File: config.mk
export PLATFORM = asap7
export DESIGN_NAME = mac_dot_accum
export DESIGN_NICKNAME = d
export VERILOG_FILES = /design/src/rtl/mac_pkg.sv /design/src/rtl/mac_dot_accum.sv
export SDC_FILE = /design/constraint.sdc
export NUM_CORES = 1
export LEC_CHECK = 0
export BUFFER_PORTS_ARGS = -buffer_cell BUFx2_ASAP7_75t_R
export CORE_MARGIN = 1.2
export CORE_UTILIZATION = 59
export CORNER = BC
export CTS_BUF_LIST = BUFx4_ASAP7_75t_R BUFx8_ASAP7_75t_R
export CTS_CLUSTER_SIZE = 28
export DETAILED_ROUTE_END_ITERATION = 10
export PLACE_DENSITY = 0.86
export SLEW_MARGIN = 25
export SYNTH_ARGS = -nofsm -noshare
export SYNTH_HDL_FRONTEND = slang
export SYNTH_SLANG_ARGS = --single-unit
export TNS_END_PERCENT = 5
File: constraint.sdc
# times in ps, capacitances in fF
create_clock -name clk -period 330 [get_ports clk]
set_input_delay 33 -clock clk [delete_from_list [all_inputs] [get_ports clk]]
set_output_delay 33 -clock clk [all_outputs]
set_load 10 [all_outputs]
File: src/rtl/mac_pkg.sv
// Shared definitions for the MAC result accumulator and its neighbours:
// default widths and the state encoding of the dot-product controller.
package mac_pkg;

    localparam int DEF_IN_W  = 16;
    localparam int DEF_LEN_W = 4;
    localparam int DEF_SUM_W = DEF_IN_W + 1 + DEF_LEN_W;

    localparam logic [1:0] ST_IDLE  = 2'd0;
    localparam logic [1:0] ST_ACCUM = 2'd1;
    localparam logic [1:0] ST_DONE  = 2'd2;

endpackage

File: src/rtl/mac_dot_accum.sv
// Accumulates a fixed number of upstream MAC results ({cout, out} terms) into a
// dot-product sum and hands it downstream with a valid/ready handshake.
module mac_dot_accum
    import mac_pkg::*;
#(
    parameter int IN_W  = DEF_IN_W,
    parameter int LEN_W = DEF_LEN_W,
    parameter int SUM_W = IN_W + 1 + LEN_W
) (
    input  logic             clk,
    input  logic             rst,
    input  logic             start,
    input  logic [LEN_W-1:0] len,
    input  logic             abort,
    input  logic             in_valid,
    input  logic [IN_W-1:0]  mac_out,
    input  logic             mac_cout,
    output logic [SUM_W-1:0] sum,
    output logic             sum_valid,
    input  logic             sum_ready,
    output logic             busy,
    output logic [LEN_W:0]   term_cnt
);

    logic [1:0]       state;
    logic [SUM_W-1:0] acc;
    logic [LEN_W:0]   target;
    logic [LEN_W:0]   cnt;
    logic [LEN_W:0]   cnt_next;
    logic [SUM_W-1:0] term;

    assign term     = SUM_W'({mac_cout, mac_out});
    assign cnt_next = cnt + (LEN_W + 1)'(1);

    // NOTE: all state below is assigned with <= so every register samples the
    // pre-edge values of its neighbours regardless of statement order.
    always_ff @(posedge clk) begin
        if (rst) begin
            state     <= ST_IDLE;
            acc       <= '0;
            target    <= '0;
            cnt       <= '0;
            sum_valid <= 1'b0;
        end else if (abort) begin
            state     <= ST_IDLE;
            acc       <= '0;
            cnt       <= '0;
            sum_valid <= 1'b0;
        end else begin
            case (state)
                ST_IDLE: begin
                    if (start) begin
                        // len == 0 encodes the full 2**LEN_W terms via the extra MSB
                        target <= {(len == '0), len};
                        acc    <= '0;
                        cnt    <= '0;
                        state  <= ST_ACCUM;
                    end
                end
                ST_ACCUM: begin
                    if (in_valid) begin
                        acc <= acc + term;
                        cnt <= cnt_next;
                        if (cnt_next == target) begin
                            state     <= ST_DONE;
                            sum_valid <= 1'b1;
                        end
                    end
                end
                ST_DONE: begin
                    if (sum_ready) begin
                        state     <= ST_IDLE;
                        sum_valid <= 1'b0;
                    end
                end
                default: state <= ST_IDLE;
            endcase
        end
    end

    assign sum      = acc;
    assign term_cnt = cnt;
    assign busy     = (state != ST_IDLE);

endmodule

## Word level (Yosys, flattened, before mapping)

Index checks and enable logic that the tools add are counted.

- Register bits: 34
- Bits of input ports: 27
- Output and inout port bits: 28
- Logic and storage cells: 40

- Add/subtract/negate cells: 2
- Equality and inequality tests: 7
- Mux-type cells: 15
- Bitwise logic cells: 1
- Reduce and logical (&&, ||, !) cells: 10

Operators with widths:

| cell | number |
|---|---|
| $mux 21 | 2 |
| $pmux 21 s2 | 1 |
| $add 21x17->21 | 1 |
| $mux 5 | 2 |
| $pmux 5 s2 | 1 |
| $mux 2 | 4 |
| $ne 2x2->1 const B | 4 |
| $reduce_and 4->1 | 2 |
| $pmux 2 s3 | 1 |
| $reduce_and 3->1 | 2 |
| $reduce_bool 2->1 | 3 |
| $add 5x1->5 const B | 1 |
| $eq 5x5->1 | 1 |
| $logic_not 4->1 | 1 |
| $mux 1 | 3 |
| $eq 2x1->1 const B | 1 |
| $eq 2x2->1 const B | 1 |
| $logic_not 2->1 | 1 |
| $pmux 1 s2 | 1 |
| $reduce_or 2->1 | 1 |
| $not 1->1 | 1 |

## Longest topological paths before layout

Gate-level depths: netlist of run 1.

- Depth in word-level cells: 5
- Gate-level depth with buffers: 11

## Worst setup path after synthesis of run 1

OpenSTA, ideal clock, no wires.

- Kind: register to register
- Start point: register acc[0] (netlist: sum[0])
- End point: register acc[16] (netlist: sum[16])
- Setup time: 10.3 ps
- Arrival: 270.1 ps
- Data required time: 319.7 ps
- Slack: 49.6 ps
- Cell stages (with the launch flop): 12
- Path buffers: 0
- Cell sequence: DFFHQNx1 -> INVx2 -> AND2x2 -> FAx1 -> INVx1 -> MAJx2 -> MAJx2 -> AO21x1 -> AO221x2 -> AO21x2 -> AND5x1 -> OR4x1

- Longest elaborated chain between the ends: 3

Ends and longest elaborated chain:

| item | RTL line | source |
|---|---|---|
| from (decl) | mac_dot_accum.sv:26 | `logic [SUM_W-1:0] acc;` |
| from (signal assigned) | mac_dot_accum.sv:62 | `acc <= acc + term;` |
| $add 21x17->21 | mac_dot_accum.sv:62 |  |
| $mux 21 | mac_dot_accum.sv:61 | `if (in_valid) begin` |
| $pmux 21 s2 | mac_dot_accum.sv:50 | `case (state)` |

No other way between the ends. The select of a mux whose other input is x is not followed.
A chain may end at the register's enable or synchronous reset.

## Final worst setup path of run 1

Same ends and word-level chain as after synthesis.

==> impl_metrics.env, run 1 <==
export IMPL_p_leak_nw=33.5
export IMPL_synth_fa_ha_area_frac=0.0266
export IMPL_cp_num_cells=11
export IMPL_synth_compound_area_frac=0.252
export IMPL_rows=30
export IMPL_yosysUniqueCellTypes=40
export IMPL_final_fill_count=364
export IMPL_finalSetupViolCount=0
export IMPL_r2r_start="sum[0]"
export IMPL_yosys_area_share_simple=0.308
export IMPL_tightest_slew_ps=178
export IMPL_final_common_cell="BUFx2"
export IMPL_antenna_cells=0
export IMPL_grt_pass1_vias=3294
export IMPL_ys_seq_elements=34
export IMPL_setup_ws_ps=62.2
export IMPL_synth_top_cell_area_share=0.235
export IMPL_drive_above_1_share=0.430
export IMPL_syn_inst=361
export IMPL_hold_viol=0
export IMPL_path_cells="INVx2 -> AND2x2 -> FAx1 -> INVx1 -> MAJx2 -> MAJx2 -> AO21x1 -> AO221x2 -> AO21x2 -> AND5x1 -> OR4x1"
export IMPL_dp_cells=463
export IMPL_dr_total_vias=3496
export IMPL_outcome="completed"
export IMPL_drv_slew=0
export IMPL_syn_area_per_cell_um2=0.117
export IMPL_crit_family="compound AO/OA/AOI/OAI gates"
export IMPL_finalInstanceArea_um2=47.9
export IMPL_root_buffer="BUFx4"
export IMPL_netlist_area_um2=42.2
export IMPL_synth_fp_nets=389
export IMPL_hold_buffers=1
export IMPL_fin_nets=439
export IMPL_initial_core_util=0.622
export IMPL_setup_tns_final_ps=0
export IMPL_critPathRequiredTime_ps=371
export IMPL_utilization=0.707
export IMPL_via_per_inst=7.41
export IMPL_cts_buffer_depth=2
export IMPL_cpPeakStageDelay_ps=44
export IMPL_grt_pass1_wl_um=1450
export IMPL_wl_per_cell_um=1.88
export IMPL_cts_made_buffers=5
export IMPL_ant_nets=0
export IMPL_endpoint_kind="flip-flop"
export IMPL_crit_fanout=5
export IMPL_route_detailed_drc=0
export IMPL_layout_min_cycle_time_ps=268
export IMPL_finalClockSkew_ps=2.37
export IMPL_ys_flop_type="DFFHQNx1"
export IMPL_cp_slowest_cell="DFFHQNx1"
export IMPL_worstSetupEndpoint="sum[16]"
export IMPL_pre_cts_slack_ps=58.8
export IMPL_first_pass_iters=4
export IMPL_clkSlewWorstSetupHoldPaths_ps=18
export IMPL_period_share=0.812
export IMPL_overflow=0
export IMPL_post_cts_setup_buffers=0
export IMPL_holdWs_ps=9.45
export IMPL_htreeDepth=2
export IMPL_synth_area_leaders="DFFHQNx1 23%, AND2x2 6.2%, AND3x1 5.8%, XNOR2x2 5.7%, AO21x1 5.2%"
export IMPL_synth_comb_area_leader="simple AND/OR/NAND/NOR gates"
export IMPL_synth_seq_area_share=0.235
export IMPL_cts_resized=0
export IMPL_worstSetupPathType="reg2reg"
export IMPL_arrival_ps=309
export IMPL_gp_congestion=0.567
export IMPL_async_reset_ff_frac=0
export IMPL_finalPower_mw=0.353
export IMPL_rr_endpoint="sum[16]"
export IMPL_hp_class="in2reg"
export IMPL_cp_common_cell="MAJx2"
export IMPL_pin_count=55
export IMPL_final_cell_mix="55 x BUFx2, 39 x INVx1, 34 x DFFHQNx1"
export IMPL_core_area_um2=67.8
export IMPL_grt_max_degree=38
export IMPL_cp_start_kind="flip-flop"
export IMPL_setup_worst_path_start="sum[0]"
export IMPL_areaGrowthSynthToFinish_pct=13.6
export IMPL_fin_cells=472
export IMPL_p_per_area_nw_per_um2=7370
export IMPL_r2r_setup_slack_ps=62
export IMPL_synth_xor_area_frac=0.0995
export IMPL_numPortBuffers=54
export IMPL_rsz0062_at_grt="no"
export IMPL_vdd_ir_drop_max_v=0.00248
export IMPL_dp_hpwl_um=674
export IMPL_cts_tree="done"
export IMPL_place_area_um2=47.0
export IMPL_die_area_um2=118
export IMPL_drtIter0Drc=73
export IMPL_synth_yosys_warnings=1
export IMPL_synth_area_leader_cell="DFFHQNx1"
export IMPL_rr_worst_depth=11
export IMPL_insertion_delay_ps=42
export IMPL_crit_buf_inv=2
export IMPL_wl_um=885
export IMPL_grt_usage=0.0888
export IMPL_drv_cap=0
export IMPL_fp_dieH_um=10.9
export IMPL_dieWidth_um=10.9
export IMPL_timing_fmax_mhz=3730
export IMPL_slew_limit_headroom=0.444
export IMPL_cts_sinks=34
[flip-flops by register name, indices dropped and copies added, names as in the netlist]
| register | flops |
|---|---|
| term_cnt | 5 |
| target | 5 |
| sum | 21 |
| sum_valid | 1 |
| state | 2 |
[area by class of cell]
| class | instances | area, µm² | share of cell area |
|---|---|---|---|
| Tap cell | 60 | 1.75 | 0.0365 |
| Clock inverter | 2 | 0.146 | 0.00304 |
| Clock buffer | 6 | 0.685 | 0.0143 |
| Timing Repair Buffer | 57 | 4.18 | 0.0873 |
| Multi-Input combinational cell | 264 | 28.9 | 0.604 |
| Inverter | 49 | 2.32 | 0.0484 |
| Sequential cell | 34 | 9.91 | 0.207 |
[power breakdown]
part	leakage (nW)	internal [mW]	switching, mW
sequential	5.59	0.158	0.00318
clock	0.631	0.0528	0.0592
combinational	27.2	0.0347	0.0450
[synthesized netlist by cell type, drive strengths merged, types with 9 or more instances]
library cell / number
OA21: 9
INV: 49
XOR2: 9
XNOR2: 17
AO32: 9
AOI21: 12
OR3: 9
NOR2: 10
NAND2: 12
AND3: 28
OA211: 14
OR4: 12
AO21: 27
BUF: 14
AND4: 15
OR2: 10
AND2: 31
DFFHQN: 34
[logic make-up (layout without fill, tap and decap cells)]
kind of cell / Yosys count / count (layout)
and+or+nand+nor: 138 / 138
AOI/OAI and AO/OA: 92 / 92
buffers and inverters: 63 / 114
DFF: 34 / 34
xor gates and xnor gates: 26 / 26
adders and majority gates: 8 / 8
[worst reg2reg max path, stage by stage (launching register included)]
cell and delay (ps):
DFFHQNx1 44, INVx2 10, AND2x2 18, FAx1 21, INVx1 11, MAJx2 21, MAJx2 22, AO21x1 20
AO221x2 31, AO21x2 24, AND5x1 20, OR4x1 25
[per-layer routing]
layer / global-route usage / wire (µm)
M5: 0.0227 / 27
M3: 0.187 / 442
M2: 0.191 / 333
M4: 0.0273 / 81
M6: 0 / 0
M7: 0 / 0
[worst min path at each step]
stage / start / endpoint / depth (start not counted)
after floorplan: rst / target[4] / 1
after global placement: sum_valid / sum_valid / 1
after detailed placement: sum_valid / sum_valid / 1
after CTS: rst / target[4] / 3
after global routing: len[0] / target[4] / 3
final: rst / target[4] / 3
Power figures use the tool's default switching activity.
==> inputs of run 2 (changes only) <==
CORE_UTILIZATION = 53   (was 59)
PLACE_DENSITY = 0.82   (was 0.86)
clock period = 220 ps   (was 330 ps; I/O delays follow)
==> impl_metrics.env, run 2 (synthesis gave the netlist of run 1 again) <==
export IMPL_core_area_um2=76.5
export IMPL_cts_sinks=34
export IMPL_ant_nets=0
export IMPL_fp_dieH_um=11.3
export IMPL_crit_buf_inv=2
export IMPL_utilization=0.693
export IMPL_hold_viol=0
export IMPL_first_pass_iters=4
export IMPL_place_area_um2=51.5
export IMPL_rr_worst_depth=11
export IMPL_layout_min_cycle_time_ps=244
export IMPL_final_cell_mix="61 x BUFx2, 49 x BUFx3, 39 x INVx1"
export IMPL_holdWs_ps=4.06
export IMPL_grt_max_degree=23
export IMPL_vdd_ir_drop_max_v=0.00341
export IMPL_failed_checks="setup timing"
export IMPL_setup_tns_final_ps=-202
export IMPL_fin_nets=493
export IMPL_rows=32
export IMPL_slew_limit_headroom=0.685
export IMPL_arrival_ps=285
export IMPL_period_share=1.11
export IMPL_grt_pass1_vias=3526
export IMPL_endpoint_kind="flip-flop"
export IMPL_grt_pass1_wl_um=1530
export IMPL_grt_usage=0.0905
export IMPL_htreeDepth=2
export IMPL_antenna_cells=0
export IMPL_cp_num_cells=11
export IMPL_root_buffer="BUFx4"
export IMPL_p_leak_nw=39.1
export IMPL_cpPeakStageDelay_ps=46
export IMPL_cts_tree="done"
export IMPL_cp_start_kind="flip-flop"
export IMPL_gp_congestion=0.616
export IMPL_rsz0062_at_grt="yes"
export IMPL_critPathRequiredTime_ps=260
export IMPL_dp_hpwl_um=743
export IMPL_crit_fanout=3
export IMPL_route_detailed_drc=0
export IMPL_pre_cts_slack_ps=-34.0
export IMPL_setup_ws_ps=-24.2
export IMPL_dr_total_vias=3687
export IMPL_dp_cells=515
export IMPL_drtIter0Drc=70
export IMPL_clkSlewWorstSetupHoldPaths_ps=17
export IMPL_fin_cells=530
export IMPL_whs_path_depth=3
export IMPL_drive_above_1_share=0.496
export IMPL_drv_cap=0
export IMPL_cts_resized=0
export IMPL_cts_buffer_depth=2
export IMPL_finalPower_mw=0.576
export IMPL_outcome="finished, violations left"
export IMPL_drv_slew=0
export IMPL_cts_made_buffers=5
export IMPL_dieWidth_um=11.3
export IMPL_insertion_delay_ps=41
export IMPL_path_cells="INVx3 -> AND2x4 -> FAx1 -> INVx1 -> MAJx2 -> MAJx2 -> AO21x1 -> AO221x2 -> AO21x2 -> AND5x1 -> OR4x1"
export IMPL_die_area_um2=128
export IMPL_cp_slowest_cell="DFFHQNx1"
export IMPL_overflow=0
export IMPL_final_common_cell="BUFx2"
export IMPL_final_fill_count=425
export IMPL_largest_reg_flops=21
export IMPL_crit_family="compound AO/OA/AOI/OAI gates"
export IMPL_tightest_slew_ps=101
export IMPL_finalInstanceArea_um2=53.0
export IMPL_cp_common_cell="MAJx2"
export IMPL_initial_core_util=0.551
export IMPL_p_per_area_nw_per_um2=10900
export IMPL_worstSetupPathType="reg2reg"
export IMPL_wl_per_cell_um=1.75
export IMPL_finalSetupViolCount=14
export IMPL_wl_um=927
export IMPL_hp_class="in2reg"
export IMPL_areaGrowthSynthToFinish_pct=25.7
export IMPL_pin_count=55
export IMPL_via_per_inst=6.96
export IMPL_numPortBuffers=54
export IMPL_finalClockSkew_ps=2.42
export IMPL_timing_fmax_mhz=4100
[run 2: cell count changes in the layout (fill, tap and decap cells not counted), moves of 2 or more]
cell / previous run / this run
BUFx2: 55 / 61
BUFx3: 2 / 49
BUFx8: 1 / 3
INVx2: 10 / 8
[run 2: repair_timing]
item	CTS	global route
setup endpoints to repair	15	16
setup buffers	0	0
pin swaps	28	5
hold buffers	3	4
hold endpoints to repair	1	4
[run 2: per-layer routing]
metal	track usage	vias to the layer above	wire length [µm]	share of wire
M1	-	1495	-	-
M2	0.197	1914	340	0.37
M3	0.188	239	461	0.50
M4	0.0265	39	90	0.097
M5	0.0248	0	34	0.037
M6	0	0	0	0
M7	0	-	0	0
[run 2: worst paths after layout]
check                                from   endpoint  slack (ps)
worst max-delay path               sum[0]    sum[16]         -24
worst min-delay path            sum_ready   state[1]           4
worst max register to register     sum[0]    sum[16]         -24
worst min register to register  sum_valid  sum_valid          41
[run 2: final cells by class]
class / instances / area, µm² / area share
inverters: 49 / 2.33 / 0.0440
multi-input cells: 264 / 29.0 / 0.547
clock buffers: 8 / 1.04 / 0.0195
repair buffers: 111 / 8.88 / 0.167
flip-flops and latches: 34 / 9.91 / 0.187
well taps: 64 / 1.87 / 0.0352
[run 2: power by group]
| group | total, mW | switching [mW] | internal [mW] |
|---|---|---|---|
| clock network | 0.198 | 0.0823 | 0.115 |
| registers | 0.242 | 0.00408 | 0.238 |
| logic | 0.137 | 0.0714 | 0.0654 |
[run 2: tightest hold or removal path: stages]
cell and delay [ps]:
BUFx2 11, OR3x1 16, AOI21x1 9
==> inputs of run 3 (changes only) <==
RECOVER_POWER = 50   (was unset)
==> impl_metrics.env, run 3 (synthesis gave the netlist of run 1 again) <==
export IMPL_endpoint_kind="flip-flop"
export IMPL_root_buffer="BUFx4"
export IMPL_setup_tns_final_ps=-202
export IMPL_critPathRequiredTime_ps=260
export IMPL_fin_nets=493
export IMPL_wl_um=927
export IMPL_numPortBuffers=54
export IMPL_arrival_ps=284
export IMPL_utilization=0.691
export IMPL_die_area_um2=128
export IMPL_tightest_slew_ps=101
export IMPL_failed_checks="setup timing"
export IMPL_rows=32
export IMPL_p_per_area_nw_per_um2=10900
export IMPL_r2r_setup_slack_ps=-24
export IMPL_pre_cts_slack_ps=-34.0
export IMPL_cts_sinks=34
export IMPL_ant_nets=0
export IMPL_worstSetupPathType="reg2reg"
export IMPL_finalPower_mw=0.576
export IMPL_route_detailed_drc=0
export IMPL_hp_class="in2reg"
export IMPL_rsz0062_at_grt="yes"
export IMPL_cts_buffer_depth=2
export IMPL_fin_cells=530
export IMPL_areaGrowthSynthToFinish_pct=25.4
export IMPL_dr_total_vias=3689
export IMPL_grt_usage=0.0905
export IMPL_grt_max_degree=23
export IMPL_overflow=0
export IMPL_p_leak_nw=38.9
export IMPL_cts_made_buffers=5
export IMPL_dp_cells=515
export IMPL_dp_hpwl_um=743
export IMPL_fp_dieH_um=11.3
export IMPL_setup_ws_ps=-24.1
export IMPL_hold_viol=0
export IMPL_setup_worst_path_start="sum[0]"
export IMPL_antenna_cells=0
export IMPL_layout_min_cycle_time_ps=244
export IMPL_wl_per_cell_um=1.75
export IMPL_cts_tree="done"
export IMPL_final_common_cell="BUFx2"
export IMPL_drv_slew=0
export IMPL_cp_start_kind="flip-flop"
export IMPL_grt_pass1_wl_um=1530
export IMPL_largest_reg_flops=21
export IMPL_drtIter0Drc=70
export IMPL_gp_congestion=0.616
export IMPL_initial_core_util=0.551
export IMPL_r2r_start="sum[0]"
export IMPL_core_area_um2=76.5
export IMPL_first_pass_iters=4
export IMPL_outcome="finished, violations left"
export IMPL_final_cell_mix="64 x BUFx2, 46 x BUFx3, 45 x INVx1"
export IMPL_grt_pass1_vias=3526
export IMPL_timing_fmax_mhz=4100
export IMPL_post_cts_setup_buffers=0
export IMPL_dieWidth_um=11.3
export IMPL_slew_limit_headroom=0.685
export IMPL_crit_fanout=3
export IMPL_rr_endpoint="sum[16]"
export IMPL_worstSetupEndpoint="sum[16]"
export IMPL_drive_above_1_share=0.483
export IMPL_pin_count=55
export IMPL_drv_cap=0
export IMPL_finalSetupViolCount=14
export IMPL_clkSlewWorstSetupHoldPaths_ps=17
export IMPL_htreeDepth=2
export IMPL_period_share=1.11
export IMPL_rr_worst_depth=11
export IMPL_vdd_ir_drop_max_v=0.00343
export IMPL_finalClockSkew_ps=2.42
export IMPL_via_per_inst=6.96
export IMPL_insertion_delay_ps=41
-- run 3: final cells by class --
| type | instances | area [µm²] |
|---|---|---|
| multi-input combinational | 264 | 29.0 |
| timing repair buffer | 111 | 8.84 |
| fill | 428 | 23.6 |
| clock buffer | 8 | 1.04 |
| tap | 64 | 1.87 |
| sequential | 34 | 9.91 |
| inverter | 49 | 2.25 |
-- run 3: per-stage QoR --
| stage | hold WS (ps) | instance area, µm² |
|---|---|---|
| finish | 4.06 | 52.9 |
| global route | 5.16 | 52.9 |
| CTS | 0.636 | 52.7 |
| detailed placement | 32.7 | 51.5 |
| global placement | 32.7 | 51.5 |
| floorplan | 16.7 | 42.3 |
-- run 3: worst max-delay path, stage by stage, from the launching register on --
cell and delay, ps:
DFFHQNx1 46, INVx3 7, AND2x4 14, FAx1 18, INVx1 9, MAJx2 19
MAJx2 21, AO21x1 18, AO221x2 27, AO21x2 20, AND5x1 16, OR4x1 26
-- run 3: timing repair --
action | 4_1_cts | 5_1_grt
hold endpoints to repair | 1 | 4
pin swaps | 28 | 5
hold buffers | 3 | 4
setup endpoints to repair | 15 | 16
gates resized for setup | 0 | 0
-- run 3: per-layer routing --
layer	wire, µm	vias up	global-route usage
M7	0	-	0
M6	0	0	0
M5	34	0	0.0248
M4	90	39	0.0265
M3	462	235	0.188
M2	340	1920	0.197
M1	-	1495	-
-- run 3: worst min-delay path by stage --
stage	cells after the start	to	startpoint	slack, ps
final	3	state[1]	sum_ready	4
after global routing	3	state[1]	sum_ready	5
after CTS	2	target[0]	len[0]	0.6
after detailed placement	2	target[4]	rst	33
after global placement	2	target[4]	rst	33
after floorplan	1	target[4]	rst	17
-- run 3: power by group --
part | internal [mW] | total (mW) | switching [mW] | leakage [nW]
combinational | 0.0653 | 0.137 | 0.0714 | 32.5
sequential | 0.238 | 0.242 | 0.00399 | 5.59
clock | 0.115 | 0.198 | 0.0823 | 0.837
